--- src/rtl/ps2_pkg.sv ---
// Shared types and helpers for the PS/2 host-to-device transmit path.
//   tx_state_t : transmitter FSM states
//   tx_frame_t : latched command byte plus its odd-parity bit
//   CMD_*      : common keyboard command bytes
//   odd_parity : parity bit that makes the 9-bit data+parity word odd
//   frame_bit  : bit value sent for a given bit index (data, parity, stop)
package ps2_pkg;

    typedef enum logic [2:0] {
        IDLE,
        INHIBIT,
        REQ,
        SEND,
        ACK,
        WAIT_IDLE
    } tx_state_t;

    typedef struct packed {
        logic       parity;
        logic [7:0] data;
    } tx_frame_t;

    localparam logic [7:0] CMD_SET_LED = 8'hED;
    localparam logic [7:0] CMD_RESET   = 8'hFF;
    localparam logic [7:0] CMD_ENABLE  = 8'hF4;

    localparam int unsigned BIT_CNT_W = 4;
    localparam logic [BIT_CNT_W-1:0] PARITY_IDX = BIT_CNT_W'(8);
    localparam logic [BIT_CNT_W-1:0] STOP_IDX   = BIT_CNT_W'(9);

    // Complement of the XOR of the byte: total ones in data+parity is odd.
    function automatic logic odd_parity(input logic [7:0] d);
        return ~(^d);
    endfunction

    // Index 0..7 are data bits LSB first, 8 is parity, 9 and above the stop bit (1).
    function automatic logic frame_bit(input tx_frame_t f, input logic [BIT_CNT_W-1:0] idx);
        logic b;
        if (idx < PARITY_IDX) begin
            b = f.data[idx[2:0]];
        end else if (idx == PARITY_IDX) begin
            b = f.parity;
        end else begin
            b = 1'b1;
        end
        return b;
    endfunction

endpackage

--- src/rtl/ps2_sync_edge.sv ---
// Multi-stage synchroniser for one asynchronous PS/2 line, with a
// registered falling-edge flag. Shared by the transmitter and receiver.
//   clk, rst_n : system clock, synchronous active-low reset
//   din        : raw line level (asynchronous)
//   level      : synchronised line level
//   fall       : high for one cycle, in the first cycle level reads 0 after 1
module ps2_sync_edge #(
    parameter int unsigned SYNC_STAGES = 2
) (
    input  logic clk,
    input  logic rst_n,
    input  logic din,
    output logic level,
    output logic fall
);

    // sync_q[0] is the newest sample; SYNC_STAGES must be at least 2.
    logic [SYNC_STAGES-1:0] sync_q;
    logic                   fall_q;

    // Idle PS/2 lines are pulled high, so the chain resets to 1.
    always_ff @(posedge clk) begin
        if (!rst_n) begin
            sync_q <= '1;
            fall_q <= 1'b0;
        end else begin
            sync_q <= {sync_q[SYNC_STAGES-2:0], din};
            // Looks one stage ahead so the flag lines up with level dropping.
            fall_q <= sync_q[SYNC_STAGES-1] & ~sync_q[SYNC_STAGES-2];
        end
    end

    assign level = sync_q[SYNC_STAGES-1];
    assign fall  = fall_q;

endmodule

--- src/rtl/ps2_host_tx.sv ---
// PS/2 host-to-device transmitter: sends one command byte to the keyboard
// with the device-generated clock and reports ACK, no-ACK or timeout.
//   clk, rst_n       : system clock, synchronous active-low reset
//   tx_data/tx_valid : command byte and send request
//   tx_ready         : idle and able to accept a byte
//   ps2_clk_in       : raw PS/2 clock line (asynchronous)
//   ps2_data_in      : raw PS/2 data line (asynchronous)
//   ps2_clk_oe       : 1 pulls the clock line low
//   ps2_data_oe      : 1 pulls the data line low
//   done             : one-cycle pulse on ACKed completion
//   err, err_timeout : one-cycle error pulse; err_timeout 1 = timeout, 0 = no-ACK
module ps2_host_tx
    import ps2_pkg::*;
#(
    parameter int unsigned INHIBIT_CYCLES = 5000,
    parameter int unsigned TIMEOUT_CYCLES = 1000000,
    parameter int unsigned SYNC_STAGES    = 2
) (
    input  logic       clk,
    input  logic       rst_n,
    input  logic [7:0] tx_data,
    input  logic       tx_valid,
    output logic       tx_ready,
    input  logic       ps2_clk_in,
    input  logic       ps2_data_in,
    output logic       ps2_clk_oe,
    output logic       ps2_data_oe,
    output logic       done,
    output logic       err,
    output logic       err_timeout
);

    localparam int unsigned INH_W = $clog2(INHIBIT_CYCLES + 1);
    localparam int unsigned TO_W  = $clog2(TIMEOUT_CYCLES);

    localparam logic [INH_W-1:0] INH_LAST = INH_W'(INHIBIT_CYCLES - 1);
    localparam logic [TO_W-1:0]  TO_LAST  = TO_W'(TIMEOUT_CYCLES - 1);

    tx_state_t              state_q,   state_d;
    tx_frame_t              frame_q,   frame_d;
    logic [INH_W-1:0]       inh_cnt_q, inh_cnt_d;
    logic [TO_W-1:0]        to_cnt_q,  to_cnt_d;
    logic [BIT_CNT_W-1:0]   bit_cnt_q, bit_cnt_d;
    logic                   clk_oe_q,  clk_oe_d;
    logic                   data_oe_q, data_oe_d;
    logic                   ready_q,   ready_d;
    logic                   done_q,    done_d;
    logic                   err_q,     err_d;
    logic                   err_to_q,  err_to_d;

    logic clk_level;
    logic clk_fall;
    logic data_level;
    logic data_fall_unused;
    logic to_hit;

    // Line synchronisers; only the clock line's edge flag is needed here.
    ps2_sync_edge #(
        .SYNC_STAGES (SYNC_STAGES)
    ) u_clk_sync (
        .clk   (clk),
        .rst_n (rst_n),
        .din   (ps2_clk_in),
        .level (clk_level),
        .fall  (clk_fall)
    );

    ps2_sync_edge #(
        .SYNC_STAGES (SYNC_STAGES)
    ) u_data_sync (
        .clk   (clk),
        .rst_n (rst_n),
        .din   (ps2_data_in),
        .level (data_level),
        .fall  (data_fall_unused)
    );

    assign to_hit = (to_cnt_q == TO_LAST);

    // State, counters and all outputs are registered together.
    always_ff @(posedge clk) begin
        if (!rst_n) begin
            state_q   <= IDLE;
            frame_q   <= '0;
            inh_cnt_q <= '0;
            to_cnt_q  <= '0;
            bit_cnt_q <= '0;
            clk_oe_q  <= 1'b0;
            data_oe_q <= 1'b0;
            ready_q   <= 1'b1;
            done_q    <= 1'b0;
            err_q     <= 1'b0;
            err_to_q  <= 1'b0;
        end else begin
            state_q   <= state_d;
            frame_q   <= frame_d;
            inh_cnt_q <= inh_cnt_d;
            to_cnt_q  <= to_cnt_d;
            bit_cnt_q <= bit_cnt_d;
            clk_oe_q  <= clk_oe_d;
            data_oe_q <= data_oe_d;
            ready_q   <= ready_d;
            done_q    <= done_d;
            err_q     <= err_d;
            err_to_q  <= err_to_d;
        end
    end

    // Next-state and next-output logic.
    always_comb begin
        state_d   = state_q;
        frame_d   = frame_q;
        inh_cnt_d = inh_cnt_q;
        to_cnt_d  = to_cnt_q;
        bit_cnt_d = bit_cnt_q;
        clk_oe_d  = clk_oe_q;
        data_oe_d = data_oe_q;
        ready_d   = 1'b0;
        done_d    = 1'b0;
        err_d     = 1'b0;
        err_to_d  = 1'b0;

        case (state_q)
            IDLE: begin
                clk_oe_d  = 1'b0;
                data_oe_d = 1'b0;
                // ready rises one cycle after entering IDLE, i.e. after the pulse.
                ready_d   = 1'b1;
                if (tx_valid && ready_q) begin
                    frame_d.data   = tx_data;
                    frame_d.parity = odd_parity(tx_data);
                    inh_cnt_d      = '0;
                    clk_oe_d       = 1'b1;
                    ready_d        = 1'b0;
                    state_d        = INHIBIT;
                end
            end

            INHIBIT: begin
                if (inh_cnt_q == INH_LAST) begin
                    // Start bit goes low while the clock is still held.
                    data_oe_d = 1'b1;
                    state_d   = REQ;
                end else begin
                    inh_cnt_d = inh_cnt_q + INH_W'(1);
                end
            end

            REQ: begin
                clk_oe_d  = 1'b0;
                to_cnt_d  = '0;
                bit_cnt_d = '0;
                state_d   = SEND;
            end

            SEND, ACK, WAIT_IDLE: begin
                if (to_hit) begin
                    // Timeout has priority over any edge in the same cycle.
                    clk_oe_d  = 1'b0;
                    data_oe_d = 1'b0;
                    err_d     = 1'b1;
                    err_to_d  = 1'b1;
                    state_d   = IDLE;
                end else begin
                    to_cnt_d = (&to_cnt_q) ? to_cnt_q : to_cnt_q + TO_W'(1);
                    case (state_q)
                        SEND: begin
                            if (clk_fall) begin
                                data_oe_d = ~frame_bit(frame_q, bit_cnt_q);
                                bit_cnt_d = bit_cnt_q + BIT_CNT_W'(1);
                                if (bit_cnt_q == STOP_IDX) begin
                                    state_d = ACK;
                                end
                            end
                        end
                        ACK: begin
                            if (clk_fall) begin
                                if (data_level) begin
                                    err_d   = 1'b1;
                                    state_d = IDLE;
                                end else begin
                                    state_d = WAIT_IDLE;
                                end
                            end
                        end
                        default: begin
                            // Device must release both lines before completion.
                            if (clk_level && data_level) begin
                                done_d  = 1'b1;
                                state_d = IDLE;
                            end
                        end
                    endcase
                end
            end

            default: begin
                clk_oe_d  = 1'b0;
                data_oe_d = 1'b0;
                state_d   = IDLE;
            end
        endcase
    end

    assign tx_ready    = ready_q;
    assign ps2_clk_oe  = clk_oe_q;
    assign ps2_data_oe = data_oe_q;
    assign done        = done_q;
    assign err         = err_q;
    assign err_timeout = err_to_q;

endmodule

--- config.mk ---
export PLATFORM = asap7
export DESIGN_NAME = ps2_host_tx
export DESIGN_NICKNAME = d
export VERILOG_FILES = /design/src/rtl/ps2_pkg.sv /design/src/rtl/ps2_sync_edge.sv /design/src/rtl/ps2_host_tx.sv
export SDC_FILE = /design/constraint.sdc
export NUM_CORES = 1
export LEC_CHECK = 0
export BUFFER_PORTS_ARGS = -buffer_cell BUFx2_ASAP7_75t_R
export CORE_UTILIZATION = 41
export CORNER = BC
export DETAILED_ROUTE_END_ITERATION = 6
export SYNTH_ARGS = -nofsm -noshare
export SYNTH_HDL_FRONTEND = slang
export SYNTH_HIERARCHICAL = 1
export SYNTH_MINIMUM_KEEP_SIZE = 0
export SYNTH_SLANG_ARGS = --single-unit
--- constraint.sdc ---
# times in ps, capacitances in fF
create_clock -name clk -period 500 [get_ports clk]
set_input_delay 50 -clock clk [delete_from_list [all_inputs] [get_ports clk]]
set_output_delay 50 -clock clk [all_outputs]
set_load 5 [all_outputs]
==> metrics.txt, run 1 <==
status complete, no violations; vias in the first global route 3264; RSZ-0062 raised after global routing no; Tightest Hold Check Type primary input to register; Syn Inst Count 396; M2 wire length 412 um; total CTS buffers 9; 1st-pass router iterations 4; critical path class register to register; root buf cell BUFx4; Initial DRC Count 103; initial core utilization 0.423; Required @ worst endpoint 538 ps; post-route ant nets 0; Vias 3556; Final HPWL DP 632 um; crit path time final 295 ps; Post-Syn Nets 409; Psw 0.000205 W; I/O pins 19; Crit path arrival time 333 ps; Clock Latency Late Sink 45 ps; CP Launch Point state_q[1]$_SDFFE_PN0P_; Resize count post-CTS 0; GPL Wtd Cong 0.565; crit path launch type register; Ys Warns 34; number of core rows 40; setup tns final 0 ps; antenna diode count 0; die height 13.1 um; PD cells 10700 mW/mm^2; CTS hold repair buffers 0; most common cell after layout, fill and taps aside DFFHQNx1; first-pass GRT wire length 1520 um; Clock power frac 0.230; DR vias/cell 7.32; Least-Margin Pin Slew 183 ps; Placed Area 52.2 sq um; Non-Filler Instances 486; Layout Area Growth over Synthesis 6.90%; most frequent cells in the layout DFFHQNx1, INVx1, NAND2x1; sequential power share 0.403; IO Port Bufs 18; placed cells 472; M4 wire len 73 um; sw frac 0.356; postcts setup bufs 0; Final Total Pwr 0.000577 W; GRT overflow 0; M3 routed WL 417 um; # fillers 605; Core Util, Final 0.452; clk sinks 60; fin nets 416; endpoints failing setup 0; Crit Path Max Fanout 30; logic gate share of total power 0.367; Fin. Hold Viols 0; Rel. slew slack 0.429; aggregate global-route resource usage 0.0707; Achievable Freq 3.39 GHz; largest net degree at the start of global routing 46; hold path start ps2_data_in; CTS tree done; Residual DRC 0; Setup crit end kind register; VDD IR max 0.00580 V; fraction of layout instances using a drive strength above 1 0.315; die area 171 sq um; Post-Syn Area per Cell 0.127 sq um; Die X 13.1 um; Worst-path clk slew 15 ps; worst r2r src state_q[1]$_SDFFE_PN0P_; CTS Buffer Depth 2; Lkg Pwr 33.2 nW; H-tree Lvls 3; final non-filler cell area 53.8 sq um; core area 119 sq um; fin crit share 0.591; synthesized cell area 50.3 sq um; wirelength, routed 928 um; Max Cap Viol 0; Max Clock Skew 2.43 ps; Cell Int Power 0.000372 W; Max Slew Vio Count 0; wire length per cell 1.91 um
worst paths after layout:
check	endpoint	slack, ps	cells after the start
worst max-delay path	inh_cnt_q[9]$_SDFFE_PN0P_	205	6
worst min-delay path	u_data_sync/sync_q[0]$_SDFF_PN1_	13	3
worst max register to register	inh_cnt_q[9]$_SDFFE_PN0P_	205	6
worst min register to register	u_data_sync/sync_q[1]$_SDFF_PN1_	34	1
per-layer routing:
layer | track usage | part of all wire | up-vias
M3 | 0.125 | 0.45 | 173
M7 | 0 | 0 | -
M4 | 0.0219 | 0.079 | 24
M6 | 0 | 0 | 0
M5 | 0.0285 | 0.026 | 0
M1 | - | - | 1425
M2 | 0.173 | 0.44 | 1934
final cells by class:
type                            instances  area [sq um]  area share
Tap cell                               80          2.33      0.0434
Clock inverter                          1        0.0729     0.00136
Multi-Input combinational cell        269          29.1       0.541
Inverter                               44          1.92      0.0358
Timing Repair Buffer                   19          1.40      0.0260
Clock buffer                           13          1.46      0.0271
Sequential cell                        60          17.5       0.325
sequential cells by signal, summed over array words and instances, names as in the netlist:
signal / count
u_clk_sync/sync_q: 2
frame_q: 9
ps2_clk_oe: 1
u_data_sync/sync_q: 2
tx_ready: 1
done: 1
to_cnt_q: 20
u_clk_sync/fall: 1
ps2_data_oe: 1
bit_cnt_q: 4
err_timeout: 1
state_q: 3
inh_cnt_q: 13
err: 1
power groups by stage:
stage / clock network (W) / logic [W] / registers, W
3_3_place_gp: 0 / 0.000211 / 0.000239
5_1_grt: 0.000141 / 0.000222 / 0.000233
2_1_floorplan: 0 / 0.000203 / 0.000230
3_5_place_dp: 0 / 0.000211 / 0.000239
4_1_cts: 0.000135 / 0.000212 / 0.000232
6_report: 0.000133 / 0.000212 / 0.000232
critical path, cell delays in order, from the launching register on:
cell and delay [ps]:
DFFHQNx1 56, INVx1 21, OR4x1 88, OA21x2 41, OR4x1 31, XOR2x2 26
AND3x1 17
through the flow:
step,hold WS (ps),worst slack [ps]
floorplan,33.2,258
global placement,33.8,205
detailed placement,33.8,201
CTS,11.2,203
global route,10.2,191
finish,12.8,205
Note: power is estimated with default switching activity, not from simulation.
==> run 2, diff against run 1 <==
==> constraint.sdc (replaced) <==
# times in ps, capacitances in fF
create_clock -name clk -period 260 [get_ports clk]
set_input_delay 26 -clock clk [delete_from_list [all_inputs] [get_ports clk]]
set_output_delay 26 -clock clk [all_outputs]
set_load 5 [all_outputs]
==> metrics.txt, run 2 (synthesized netlist as in run 1, its figures left out) <==
GPL Wtd Cong 0.542 (-4.1%); Least-Margin Pin Slew 92.0 ps (-90.9 ps); Max Slew Vio Count 0 (unchanged); IO Port Bufs 18 (unchanged); Most common cell on crit path OA21x2; wire length per cell 1.81 um (-5.3%); critical path class register to register; Required @ worst endpoint 297 ps (-240 ps); Rel. slew slack 0.713 (+0.284); VDD IR max 0.0111 V (+92%); Residual DRC 0 (unchanged); largest net degree at the start of global routing 45 (-2.2%); total CTS buffers 9 (unchanged); post-route ant nets 0 (unchanged); vias in the first global route 3422 (+4.8%); clk sinks 60 (unchanged); Regs by FF count to_cnt_q: 20 flops, inh_cnt_q: 13 flops, frame_q: 9 flops; Biggest register to_cnt_q; WP buf/inv 1 (unchanged); Crit Path Max Fanout 15 (-50%); DR vias/cell 6.96 (-4.9%); Max Clock Skew 3.04 ps (+0.609 ps); H-tree Lvls 3 (unchanged); most frequent cells in the layout DFFHQNx1, INVx1, BUFx2; PD cells 21200 mW/mm^2 (+98%); status complete, no violations; number of core rows 40 (unchanged); fin crit share 0.910 (+0.319); Vias 3589 (+0.93%); postcts setup bufs 0 (unchanged); die area 171 sq um (unchanged); Cell Chain, Critical Path OR4x2 > NOR2x1 > AND4x1 > BUFx6f > OA21x2 > OA21x2 > AO221x2; CTS tree done; first-pass GRT wire length 1540 um (+1.5%); Final Total Pwr 0.00121 W (+110%); fraction of layout instances using a drive strength above 1 0.362 (+0.0471); Worst-path clk slew 15 ps (about the same); endpoints failing setup 0 (unchanged); crit path time final 237 ps (-58.7 ps); Clock Latency Late Sink 46 ps (about the same); Die X 13.1 um (unchanged); M3 routed WL 426 um (+2.2%); placed cells 490 (+3.8%); Largest register FFs 20 (unchanged); Crit path arrival time 274 ps (-59 ps); fin nets 445 (+7.0%); most common cell after layout, fill and taps aside DFFHQNx1; RSZ-0062 raised after global routing no; Final HPWL DP 675 um (+6.8%); Achievable Freq 4.23 GHz (+25%); GRT overflow 0 (unchanged); Tightest Hold Check Type primary input to register; CTS Buffer Depth 2 (unchanged); core area 119 sq um (unchanged); Lkg Pwr 36.6 nW (+10%); M4 wire len 55 um (-25%); Non-Filler Instances 516 (+6.2%); Core Util, Final 0.477 (+0.0252); Fin. Hold Viols 0 (unchanged); setup tns final 0 ps (unchanged); max incr delay on CP 49 ps (-39 ps); wirelength, routed 933 um (+0.54%); M2 wire length 431 um (+4.6%); Max Cap Viol 0 (unchanged); family with the most delay on the worst path simple AND/OR/NAND/NOR gates; Initial DRC Count 101 (-1.9%); aggregate global-route resource usage 0.0703 (-0.000335); Slowest-stage cell, CP DFFHQNx1; initial core utilization 0.423 (unchanged); root buf cell BUFx4; I/O pins 19 (unchanged); crit path launch type register; Setup crit end kind register; 1st-pass router iterations 4 (unchanged); antenna diode count 0 (unchanged); die height 13.1 um (unchanged); Layout Area Growth over Synthesis 12.9%
-- run 2: changes by cell type in the layout (fill, tap and decap cells not counted) --
cell / delta
BUFx2: +11
BUFx4f: -2
BUFx6f: +2
BUFx24: +1
BUFx12: +1
INVx3: +1
BUFx3: +16
-- run 2: power breakdown --
part           switching, W  leakage, nW  internal, W  total (W)
clock              0.000132         1.74     0.000194   0.000326
combinational      0.000252         25.2     0.000194   0.000446
sequential        0.0000270         9.72     0.000408   0.000435
total              0.000411         36.6     0.000795    0.00121
-- run 2: cell type report --
class | count | area, sq um
multi-input combinational | 269 | 29.1
inverter | 44 | 1.92
clock inverter | 2 | 0.146
timing repair buffer | 48 | 3.89
clock buffer | 13 | 1.90
sequential | 60 | 17.5
tap | 80 | 2.33
fill | 646 | 62.2
-- run 2: through the flow --
stage / setup slack [ps] / area [sq um] / hold WS [ps]
2_1_floorplan: 18.0 / 50.3 / 20.4
3_3_place_gp: 24.9 / 53.9 / 33.6
3_5_place_dp: 22.7 / 53.9 / 34.9
4_1_cts: 24.4 / 56.7 / 0.166
5_1_grt: 19.5 / 56.8 / 0.123
6_report: 23.4 / 56.8 / 1.89
-- run 2: worst register-to-register path, stage delays in order, from the launching register on --
cell      delay (ps)
DFFHQNx1          49
OR4x2             42
NOR2x1            10
AND4x1            27
BUFx6f            20
OA21x2            31
OA21x2            24
AO221x2           24
-- run 2: timing repair --
| action | CTS | global route |
|---|---|---|
| endpoints found under the setup margin | 0 | 0 |
| hold buffers | 10 | 1 |
| gates resized for setup | 0 | 0 |
| endpoints found under the hold margin | 8 | 1 |
-- run 2: final timing paths --
check | start | end | slack (ps) | depth (start not counted)
max | to_cnt_q[0]$_SDFFE_PN0P_ | to_cnt_q[19]$_SDFFE_PN0P_ | 23 | 7
min | tx_data[4] | frame_q[4]$_SDFFE_PN0P_ | 2 | 2
max reg2reg | to_cnt_q[0]$_SDFFE_PN0P_ | to_cnt_q[19]$_SDFFE_PN0P_ | 23 | 7
min reg2reg | u_data_sync/sync_q[0]$_SDFF_PN1_ | u_data_sync/sync_q[1]$_SDFF_PN1_ | 35 | 1
-- run 2: layer usage --
| metal | part of all wire | vias up | global-route usage |
|---|---|---|---|
| M6 | 0 | 0 | 0 |
| M4 | 0.059 | 21 | 0.0176 |
| M1 | - | 1484 | - |
| M5 | 0.020 | 0 | 0.0239 |
| M3 | 0.46 | 121 | 0.130 |
| M7 | 0 | - | 0 |
| M2 | 0.46 | 1963 | 0.173 |
==> run 3, diff against run 2 <==
--- a/config.mk
+++ b/config.mk
@@ -5,10 +5,12 @@
 export SDC_FILE = /design/constraint.sdc
 export NUM_CORES = 1
 export LEC_CHECK = 0
+export ABC_AREA = 1
 export BUFFER_PORTS_ARGS = -buffer_cell BUFx2_ASAP7_75t_R
-export CORE_UTILIZATION = 41
+export CORE_UTILIZATION = 56
 export CORNER = BC
 export DETAILED_ROUTE_END_ITERATION = 6
+export PLACE_DENSITY = 0.78
 export SYNTH_ARGS = -nofsm -noshare
 export SYNTH_HDL_FRONTEND = slang
 export SYNTH_HIERARCHICAL = 1
==> metrics.txt, run 3 <==
R2R Setup Slk 19 ps (-4 ps); core area 101 sq um (-15%); Slowest-stage cell, CP DFFHQNx1; Crit Path Max Fanout 20 (+5); max incr delay on CP 67 ps (+18 ps); hold path start tx_data[4]; Achievable Freq 4.15 GHz (-1.7%); Rel. slew slack 0.685 (-0.0279); die height 12.2 um (-6.7%); root buf cell BUFx2; Worst Hold End frame_q[4]$_SDFFE_PN0P_; Required @ worst endpoint 292 ps (-5 ps); Psw 0.000612 W (+49%); CTS tree done; Regs by FF count to_cnt_q: 20 flops, inh_cnt_q: 13 flops, frame_q: 9 flops; Layout Area Growth over Synthesis 8.23%; largest net degree at the start of global routing 30 (-33%); Final HPWL DP 687 um (+1.9%); GPL Wtd Cong 0.562 (+3.7%); crit path time final 241 ps (+4.06 ps); wirelength, routed 903 um (-3.2%); 1st-pass router iterations 2 (-2); Max Cap Viol 0 (unchanged); worst setup margin 19.3 ps (-4.06 ps); fraction of layout instances using a drive strength above 1 0.258 (-0.105); Max Clock Skew 3.34 ps (+0.298 ps); aggregate global-route resource usage 0.0808 (+0.0104); logic gate share of total power 0.495 (+0.125); FF/Latch Area 17.5 sq um (unchanged); IO Port Bufs 18 (unchanged); R2R Path End to_cnt_q[5]$_SDFFE_PN0P_; Cell Chain, Critical Path NAND3x1 > NAND2x1 > NOR2x1 > AOI21x1 > OAI21x1 > BUFx6f > NAND2x1 > AOI21x1; CTS Buffer Depth 2 (unchanged); Crit path arrival time 273 ps (about the same); worst r2r src state_q[2]$_SDFFE_PN0P_; Fin Hold WS 6.76 ps (+4.87 ps); Initial DRC Count 55 (-46%); initial core utilization 0.575 (+0.152); synthesized cell area 58.3 sq um (+16%); Ys Warns 34 (unchanged); number of core rows 37 (-7.5%); die area 149 sq um (-13%); post-route ant nets 0 (unchanged); GRT overflow 0 (unchanged); critical path class register to register; Die X 12.2 um (-6.7%); fin crit share 0.926 (+0.0156); Fin. Hold Viols 0 (unchanged); DP Worst Slack 29.2 ps (+6.52 ps); total CTS buffers 9 (unchanged); Setup crit end kind register; WHS Path Cells 3 (+1); Biggest register to_cnt_q; footprint of the multi-input gates 35.4 sq um (+22%); Vias 3737 (+4.1%); # fillers 558 (-14%); Cell Int Power 0.000733 W (-7.7%); Syn Inst Count 489 (+23%); sequential power share 0.347 (-0.013); vias in the first global route 3719 (+8.7%); wire length per cell 1.50 um (-17%); Tightest Hold Check Type primary input to register; sw frac 0.455 (+0.114); Post-Syn Nets 502 (+23%); Clock power frac 0.157 (-0.113); setup tns final 0 ps (unchanged); RSZ-0062 raised after global routing no; Least-Margin Pin Slew 101 ps (+8.92 ps); status complete, no violations; Worst-path clk slew 23 ps (+7 ps); antenna diode count 0 (unchanged); Final Total Pwr 0.00135 W (+12%); most frequent cells in the layout NAND2x1, INVx1, DFFHQNx1; fin nets 536 (+20%); Residual DRC 0 (unchanged); cells on worst reg2reg path 8 (+1); DR vias/cell 6.21 (-11%); clk sinks 60 (unchanged); Clock Latency Late Sink 46 ps (about the same); Largest register FFs 20 (unchanged); H-tree Lvls 3 (unchanged); most common cell after layout, fill and taps aside NAND2x1; PD cells 21300 mW/mm^2 (+0.34%); endpoints failing setup 0 (unchanged); Lkg Pwr 38.5 nW (+5.0%); Max Slew Vio Count 0 (unchanged); I/O pins 19 (unchanged); first-pass GRT wire length 1590 um (+3.4%); VDD IR max 0.00734 V (-34%); Post-Syn Area per Cell 0.119 sq um (-6.1%); crit path launch type register
==> run 3: cell types whose count changed in the layout (fill, tap and decap cells not counted), sizes merged, moves of 16 or more <==
cell | previous run | this run
XOR2 | 3 | 19
NAND2 | 31 | 103
OR3 | 24 | 1
OA211 | 21 | 3
NOR2 | 17 | 58
INV | 46 | 80
AOI21 | 10 | 37
==> run 3: area by class of cell <==
type / count / area share
multi-input cells: 333 / 0.561
clock buffers: 15 / 0.0187
flip-flops and latches: 60 / 0.277
inverters: 79 / 0.0589
repair buffers: 40 / 0.0490
clock inverters: 1 / 0.00116
well taps: 74 / 0.0342
==> run 3: worst max-delay path by stage <==
stage,startpoint,slack [ps],to,cells past startpoint
detailed placement,state_q[2]$_SDFFE_PN0P_,29,to_cnt_q[19]$_SDFFE_PN0P_,8
global placement,state_q[2]$_SDFFE_PN0P_,33,inh_cnt_q[9]$_SDFFE_PN0P_,8
floorplan,inh_cnt_q[0]$_SDFFE_PN0P_,51,inh_cnt_q[10]$_SDFFE_PN0P_,8
finish,state_q[2]$_SDFFE_PN0P_,19,to_cnt_q[5]$_SDFFE_PN0P_,8
CTS,state_q[2]$_SDFFE_PN0P_,24,to_cnt_q[16]$_SDFFE_PN0P_,8
global route,state_q[2]$_SDFFE_PN0P_,13,to_cnt_q[7]$_SDFFE_PN0P_,8
==> run 3: power groups by stage <==
stage / clock network (W) / logic [W] / registers (W)
2_1_floorplan: 0 / 0.000644 / 0.000460
3_3_place_gp: 0 / 0.000655 / 0.000481
3_5_place_dp: 0 / 0.000663 / 0.000482
4_1_cts: 0.000213 / 0.000668 / 0.000468
5_1_grt: 0.000227 / 0.000699 / 0.000470
6_report: 0.000211 / 0.000667 / 0.000467
==> run 3: per-stage QoR <==
step / util / cell area (sq um) / instances
after floorplan: - / 58.3 / 489
final: 0.622 / 63.1 / 602
after detailed placement: 0.600 / 60.8 / 572
after CTS: 0.620 / 62.9 / 599
after global placement: 0.600 / 60.8 / 572
after global routing: 0.622 / 63.1 / 602
==> run 3: routing by layer <==
metal | vias to the layer above | global-route usage | routed length [um]
M1 | 1595 | - | -
M2 | 2022 | 0.183 | 384
M3 | 102 | 0.162 | 452
M4 | 18 | 0.0243 | 47
M5 | 0 | 0.0243 | 18
M6 | 0 | 0 | 0
M7 | - | 0 | 0
==> run 3: what timing repair did <==
action / CTS / global route
setup buffers: 0 / 0
gates resized for setup: 0 / 0
hold buffers: 11 / 3
hold endpoints to repair: 9 / 3
==> run 3: worst max-delay path, delay by kind of cell (launching register included) <==
kind	cells	cell delay, ps
AND/OR/NAND/NOR	4	89
buffers and inverters	1	23
AO/OA/AOI/OAI	3	39
flip-flops	1	67
